===== src/rtl/wallace_tree.sv =====
// 16x16 unsigned multiplier: Wallace carry-save tree (16->11->8->6->4->3->2 rows), final
// carry-propagate adder, and a two-deep history of captured products.
module wallace_tree (
  input  logic        Clk,
  input  logic        Reset,
  input  logic        Run,
  input  logic        ClearA_LoadB,
  input  logic [15:0] MUR,
  input  logic [15:0] MUD,
  output logic [31:0] z1,
  output logic [31:0] z2,
  output logic [31:0] result,
  output logic [31:0] result1,
  output logic [31:0] result2
);

  function automatic logic [31:0] csa_sum(input logic [31:0] a, input logic [31:0] b,
                                          input logic [31:0] c);
    return a ^ b ^ c;
  endfunction

  // Carry row is pre-shifted to its true weight; bit 31 falls off and is always 0 here.
  function automatic logic [31:0] csa_carry(input logic [31:0] a, input logic [31:0] b,
                                            input logic [31:0] c);
    return ((a & b) | (a & c) | (b & c)) << 1;
  endfunction

  logic [31:0] w_l0 [16];
  logic [31:0] w_l1 [11];
  logic [31:0] w_l2 [8];
  logic [31:0] w_l3 [6];
  logic [31:0] w_l4 [4];
  logic [31:0] w_l5 [3];
  logic [31:0] w_l6 [2];

  for (genvar i = 0; i < 16; i++) begin : g_pp
    assign w_l0[i] = {16'b0, MUD & {16{MUR[i]}}} << i;
  end

  // Level 1: 16 -> 11
  for (genvar g = 0; g < 5; g++) begin : g_l1
    assign w_l1[2*g]   = csa_sum  (w_l0[3*g], w_l0[3*g+1], w_l0[3*g+2]);
    assign w_l1[2*g+1] = csa_carry(w_l0[3*g], w_l0[3*g+1], w_l0[3*g+2]);
  end
  assign w_l1[10] = w_l0[15];

  // Level 2: 11 -> 8
  for (genvar g = 0; g < 3; g++) begin : g_l2
    assign w_l2[2*g]   = csa_sum  (w_l1[3*g], w_l1[3*g+1], w_l1[3*g+2]);
    assign w_l2[2*g+1] = csa_carry(w_l1[3*g], w_l1[3*g+1], w_l1[3*g+2]);
  end
  assign w_l2[6] = w_l1[9];
  assign w_l2[7] = w_l1[10];

  // Level 3: 8 -> 6
  for (genvar g = 0; g < 2; g++) begin : g_l3
    assign w_l3[2*g]   = csa_sum  (w_l2[3*g], w_l2[3*g+1], w_l2[3*g+2]);
    assign w_l3[2*g+1] = csa_carry(w_l2[3*g], w_l2[3*g+1], w_l2[3*g+2]);
  end
  assign w_l3[4] = w_l2[6];
  assign w_l3[5] = w_l2[7];

  // Level 4: 6 -> 4
  for (genvar g = 0; g < 2; g++) begin : g_l4
    assign w_l4[2*g]   = csa_sum  (w_l3[3*g], w_l3[3*g+1], w_l3[3*g+2]);
    assign w_l4[2*g+1] = csa_carry(w_l3[3*g], w_l3[3*g+1], w_l3[3*g+2]);
  end

  // Level 5: 4 -> 3, level 6: 3 -> 2
  assign w_l5[0] = csa_sum  (w_l4[0], w_l4[1], w_l4[2]);
  assign w_l5[1] = csa_carry(w_l4[0], w_l4[1], w_l4[2]);
  assign w_l5[2] = w_l4[3];

  assign w_l6[0] = csa_sum  (w_l5[0], w_l5[1], w_l5[2]);
  assign w_l6[1] = csa_carry(w_l5[0], w_l5[1], w_l5[2]);

  assign z1     = w_l6[0];
  assign z2     = w_l6[1];
  assign result = w_l6[0] + w_l6[1];

  logic [31:0] r_result1;
  logic [31:0] r_result2;

  always_ff @(posedge Clk or negedge Reset) begin
    if (!Reset) begin
      r_result1 <= '0;
      r_result2 <= '0;
    end else if (ClearA_LoadB) begin
      r_result1 <= '0;
      r_result2 <= '0;
    end else if (Run) begin
      r_result2 <= r_result1;
      r_result1 <= result;
    end
  end

  assign result1 = r_result1;
  assign result2 = r_result2;

endmodule


===== config.mk =====
export PLATFORM = asap7
export DESIGN_NAME = wallace_tree
export DESIGN_NICKNAME = d
export VERILOG_FILES = /design/src/rtl/wallace_tree.sv
export SDC_FILE = /design/constraint.sdc
export NUM_CORES = 1
export LEC_CHECK = 0
export ABC_AREA = 1
export BUFFER_PORTS_ARGS = -buffer_cell BUFx2_ASAP7_75t_R
export CAP_MARGIN = 20
export CORE_UTILIZATION = 55
export CORNER = BC
export CTS_CLUSTER_SIZE = 24
export DETAILED_ROUTE_END_ITERATION = 8
export PLACE_DENSITY = 0.83
export SYNTH_ARGS = -nofsm -noshare
export SYNTH_HDL_FRONTEND = slang
export SYNTH_SLANG_ARGS = --single-unit

===== constraint.sdc =====
# times in ps, capacitances in fF
create_clock -name Clk -period 1255 [get_ports Clk]
set_clock_uncertainty 10 [all_clocks]
set_input_delay 251 -clock Clk [delete_from_list [all_inputs] [get_ports Clk]]
set_output_delay 251 -clock Clk [all_outputs]
set_load 1 [all_outputs]

Word level (Yosys, flattened, before mapping)
Index checks and enable logic that the tools add are counted.

Add/subtract/negate cells: 1. Multipliers: 0. Divide/modulo/power cells: 0. Magnitude comparators: 0. Equal/unequal tests: 0. Shift operators: 0. Mux-type cells: 4. Bitwise logic cells: 114. Reductions and logical operators: 1.

Operators by type and width (count): 31-bit bitwise AND (9); 16-bit bitwise AND (16); 31-bit OR (8); 32-bit 2-to-1 mux (4); 32-bit bitwise XOR (3); 32-bit by 31-bit bitwise XOR with 32-bit output (2); 26-bit by 31-bit bitwise AND with 31-bit output (2); 28-bit by 30-bit bitwise AND with 30-bit output (2); 30-bit OR (2); 25-bit by 26-bit bitwise AND with 26-bit output (2); 25-bit by 26-bit bitwise XOR with 26-bit output (2); 22-bit by 25-bit bitwise AND with 25-bit output (2); 25-bit OR (2); 22-bit by 24-bit bitwise AND with 24-bit output (2); 19-bit by 21-bit bitwise AND with 21-bit output (2); 21-bit OR (2); 32-bit adder (1); 31-bit by 32-bit bitwise XOR with 32-bit output (1); 25-bit by 31-bit bitwise AND with 31-bit output (1); 30-bit by 31-bit bitwise AND with 31-bit output (1); 26-bit by 31-bit OR with 31-bit output (1); 30-bit by 31-bit OR with 31-bit output (1); 26-bit by 31-bit bitwise XOR with 31-bit output (1); 30-bit by 31-bit bitwise XOR with 31-bit output (1); other kinds (50) (50).

Register bits after elaboration: 64. Latch bits: 0. RAM bits: 0. ROM bits: 0. Bits of input ports: 36. Output and inout bits: 160. Word-level logic and storage cells: 122. Memories kept: 0.

Depth between registers and ports, before layout
Word-level depth: 22. Gate-level depth with buffers: 27. Depth with buffers taken out: 26.

Least setup slack after synthesis
Ideal clock, no wire load.

Kind: input -> output. Start: input port MUR[10]. End: output port result[27]. Arrival time: 822.9 ps. Data required time: 994.0 ps. Slack: 171.1 ps. Stages: 23. Buffers on the path: 2. Path through: BUFx2 -> BUFx2 -> AND2x2 -> FAx1 -> FAx1 -> FAx1 -> INVx1 -> FAx1 -> FAx1 -> FAx1 -> INVx1 -> AND3x1 -> INVx1 -> AND3x1 -> AND2x2 -> AND2x2 -> INVx1 -> OA211x2 -> NAND2x1 -> AOI21x1 -> OAI21x1 -> XNOR2x2 -> INVx1.

Elaborated cells on any way between the ends: 47. Those cells by class: add/sub: 1; bitwise: 46.

RTL lines: start, declared (line 8) `input logic [15:0] MUR,`; 16-bit bitwise AND (*) (line 37) `assign w_l0[i] = {16'b0, MUD & {16{MUR[i]}}} << i;`; 25-bit by 26-bit bitwise AND with 26-bit output (line 25) `return ((a & b) | (a & c) | (b & c)) << 1;`; 26-bit by 27-bit OR with 27-bit output (line 25); 27-bit OR (line 25); 27-bit by 28-bit bitwise AND with 28-bit output (line 25); 28-bit by 30-bit OR with 30-bit output (line 25); 30-bit OR (line 25); 26-bit by 31-bit bitwise AND with 31-bit output (line 25); 30-bit by 31-bit OR with 31-bit output (line 25); 31-bit OR (line 25); 32-bit by 31-bit bitwise XOR with 32-bit output (2 in a row) (line 19) `return a ^ b ^ c;`; 31-bit bitwise AND (line 25); 31-bit OR (2 in a row) (line 25); 32-bit bitwise XOR (line 19); 32-bit bitwise XOR (*) (line 19); via z1[15] (line 10) `output logic [31:0] z1,`; 32-bit adder (*) (line 79) `assign result = w_l6[0] + w_l6[1];`; end, declared (line 12) `output logic [31:0] result,`.

The timed path passes the listed nets; every way through them passes the cells marked *.

Worst setup path after layout
Start: input port MUD[1]. End: output port result[27].

Cells in the longest elaborated chain, start to end: 20. Elaborated cells on any way between the ends: 115. Those cells by class: add/sub: 1; bitwise: 114.

RTL lines: start, declared (line 9) `input logic [15:0] MUD,`; 16-bit bitwise AND (line 37); 16-bit by 17-bit bitwise AND with 17-bit output / 16-bit by 18-bit bitwise AND with 18-bit output (equally long branches) (line 25); 17-bit by 18-bit OR with 18-bit output (line 25); 18-bit OR (line 25); 18-bit by 19-bit bitwise AND with 19-bit output (line 25); 19-bit by 21-bit OR with 21-bit output (line 25); 21-bit OR (line 25); 21-bit by 22-bit bitwise AND with 22-bit output (line 25); (+2 left out); 25-bit by 26-bit bitwise AND with 26-bit output (line 25); 26-bit by 31-bit OR with 31-bit output (line 25); 31-bit OR (line 25); 31-bit bitwise AND (line 25); 31-bit OR (2 in a row) (line 25); 31-bit bitwise AND (line 25); 31-bit OR (2 in a row) (line 25); 32-bit adder (*) (line 79).

Mark *: on every way between the ends. The rest lies on a longest branch, timed or not.

==> qor.yml <==
status:
  outcome: "finished clean"
worst_setup_path:
  cp_max_fo: 20
  required_ps: 994
  critPathBufInv: 7
  r2r-end: "result2[31]"
  cp-start-kind: "input port"
  critPathMaxStageDelay_ps: 57
  cp.arrival_ps: 864
  slowest_stage: "FAx1"
  path_class: "in -> out"
  cp_cell_sequence: "BUFx2 > AND2x2 > FAx1 > FAx1 > FAx1 > INVx1 > FAx1 > FAx1 > FAx1 > INVx1 > AND3x1 > INVx1 > AND3x1 > AND2x2 > AND2x2 > INVx1 > OA211x2 > NAND2x1 > AOI21x1 > OAI21x1 > XNOR2x2 > INVx1 > BUFx2"
  critPathCaptureType: "output pin"
  ff2ff_setup_slack_ps: 1151
  crit_path_frequent_cell: "FAx1"
  reg2reg_depth: 2
  critPathTopFamily: "adder cells"
  r2r-start: "result1[31]"
clocking:
  cts_resized: 0
  cts_buffer_depth: 2
  cts_hold_buf: 0
  cts_setup_buffers: 0
  htree_levels: 3
  root_buffer: "BUFx4"
  clkTransAtPathRegs_ps: 10
  cts_buffers: 9
  cts_tree: "built"
  clkSinkCount: 64
  clock_latency_ps: 48
sta:
  hold_violations: 0
  period_minus_slack_ps: 1125
  slew_viol_final: 0
  min_period_over_period: 0.897
  setup_viol: 0
  fmax_ghz: 0.889
  whs_ps: 29.9
  totalNegativeSetupSlack_ps: 0
  worst_pin_slew_ps: 208
  rsz0062_at_grt: "false"
  slew_headroom: 0.349
synth:
  ys_types: 41
  synth_top_area_share: 0.230
  syn_avg_cell_area_um2: 0.115
  yosys.area_share.simple: 0.239
  synthFlopType: "DFFASRHQNx1"
  synth-xor-area-share: 0.109
  synth-adder-area-share: 0.235
  ys_seq_elements: 64
  synth.cell_area_um2: 160
  synth_comb_area_leader: "simple AND/OR/NAND/NOR gates"
  synth_compound_area_frac: 0.131
  yosysWarnings: 1
  synth_top_area_cell: "FAx1"
  synthCells: 1394
  yosys-top-cells-area: "FAx1, DFFASRHQNx1, AND2x2"
  synthArstFlopShare: 1.00
  seq_area_frac_synth: 0.152
die:
  die_x_um: 19.1
  dieArea_um2: 363
  ios: 196
  core_area_um2: 285
  num_rows: 62
  fp.dieH_um: 19.1
  initial_core_util: 0.562
route:
  drc: 0
  drtPass1Iterations: 4
  routed_wl_mm: 3.24
  ant_nets: 0
  via_count: 11200
  drt_iter0_drc: 310
  via_per_inst: 6.52
  wl_per_cell_um: 1.89
global_route:
  grt_max_degree: 65
  grt_pass1_wl_mm: 5.32
  grt_usage: 0.111
  grt_overflow: 0
  grt_pass1_vias: 10900
min_path:
  hold_depth: 1
  whs_endpoint: "result1[21]"
  min_from: "result1[21]"
  hold_class: "reg -> reg"
final_layout:
  drive_gt1_frac: 0.361
  antenna_cells: 0
  fin_nets: 1802
  final_common_cell: "INVx1"
  layout_common_cells: "INVx1, AND2x2, BUFx2"
  area_growth_pct: 10.8
placed_design:
  place_hpwl_mm: 2.81
  globalplace.congestion: 0.613
  io_buffer_count: 187
job:
  drv_cap: 0
worst max-delay path by stage:
stage / startpoint / end / slack [ps] / cells after the start
2_1_floorplan: MUR[10] / result[27] / 171 / 23
3_3_place_gp: MUD[1] / result[27] / 141 / 23
3_5_place_dp: MUD[1] / result[27] / 128 / 23
4_1_cts: MUD[1] / result[27] / 128 / 23
5_1_grt: MUD[1] / result[27] / 100 / 23
6_report: MUD[1] / result[27] / 130 / 23
metal layers:
metal	GRT usage	wire length (um)
M7	0	0
M3	0.235	1640
M6	0	0
M5	0.0209	105
M4	0.0271	429
M2	0.259	1070
through the flow:
step	area (um^2)	cells	util	setup WS [ps]
global placement	174	1699	0.612	141
floorplan	163	1464	-	171
global route	177	1715	0.622	99.9
finish	177	1715	0.622	130
detailed placement	174	1699	0.612	128
CTS	177	1715	0.622	128
area by class of cell:
class	instances	area [um^2]
Fill cell	1527	108
Tie cell	72	3.15
Timing Repair Buffer	189	13.8
Multi-Input combinational cell	901	114
Clock buffer	12	2.43
Inverter	349	15.4
Sequential cell	64	24.3
Tap cell	124	3.62
Clock inverter	4	0.379
cell usage after synthesis (all sizes together), types with 4 or more instances:
cell and count:
OA21 11, XOR2 79, AND2 216, XNOR2 29, OAI21 30, INV 349
AND3 16, FA 180, DFFASRHQN 64, NAND2 140, OA211 4, OR2 6
MAJ 6, AOI21 25, NOR2 41, BUF 78, AO22 55, AO21 46
state kept, by name, summed over array words and instances (netlist names):
register  flops
result1      32
result2      32
kinds of logic after synthesis:
kind of cell	after synthesis
xor+xnor	108
simple gates	425
flops	64
buf+inv	427
other cells	2
fa+ha+maj	186
compound gates	182
Power is not shown: default switching activity piles up to over one toggle a cycle in this logic, so the estimate is an artifact.
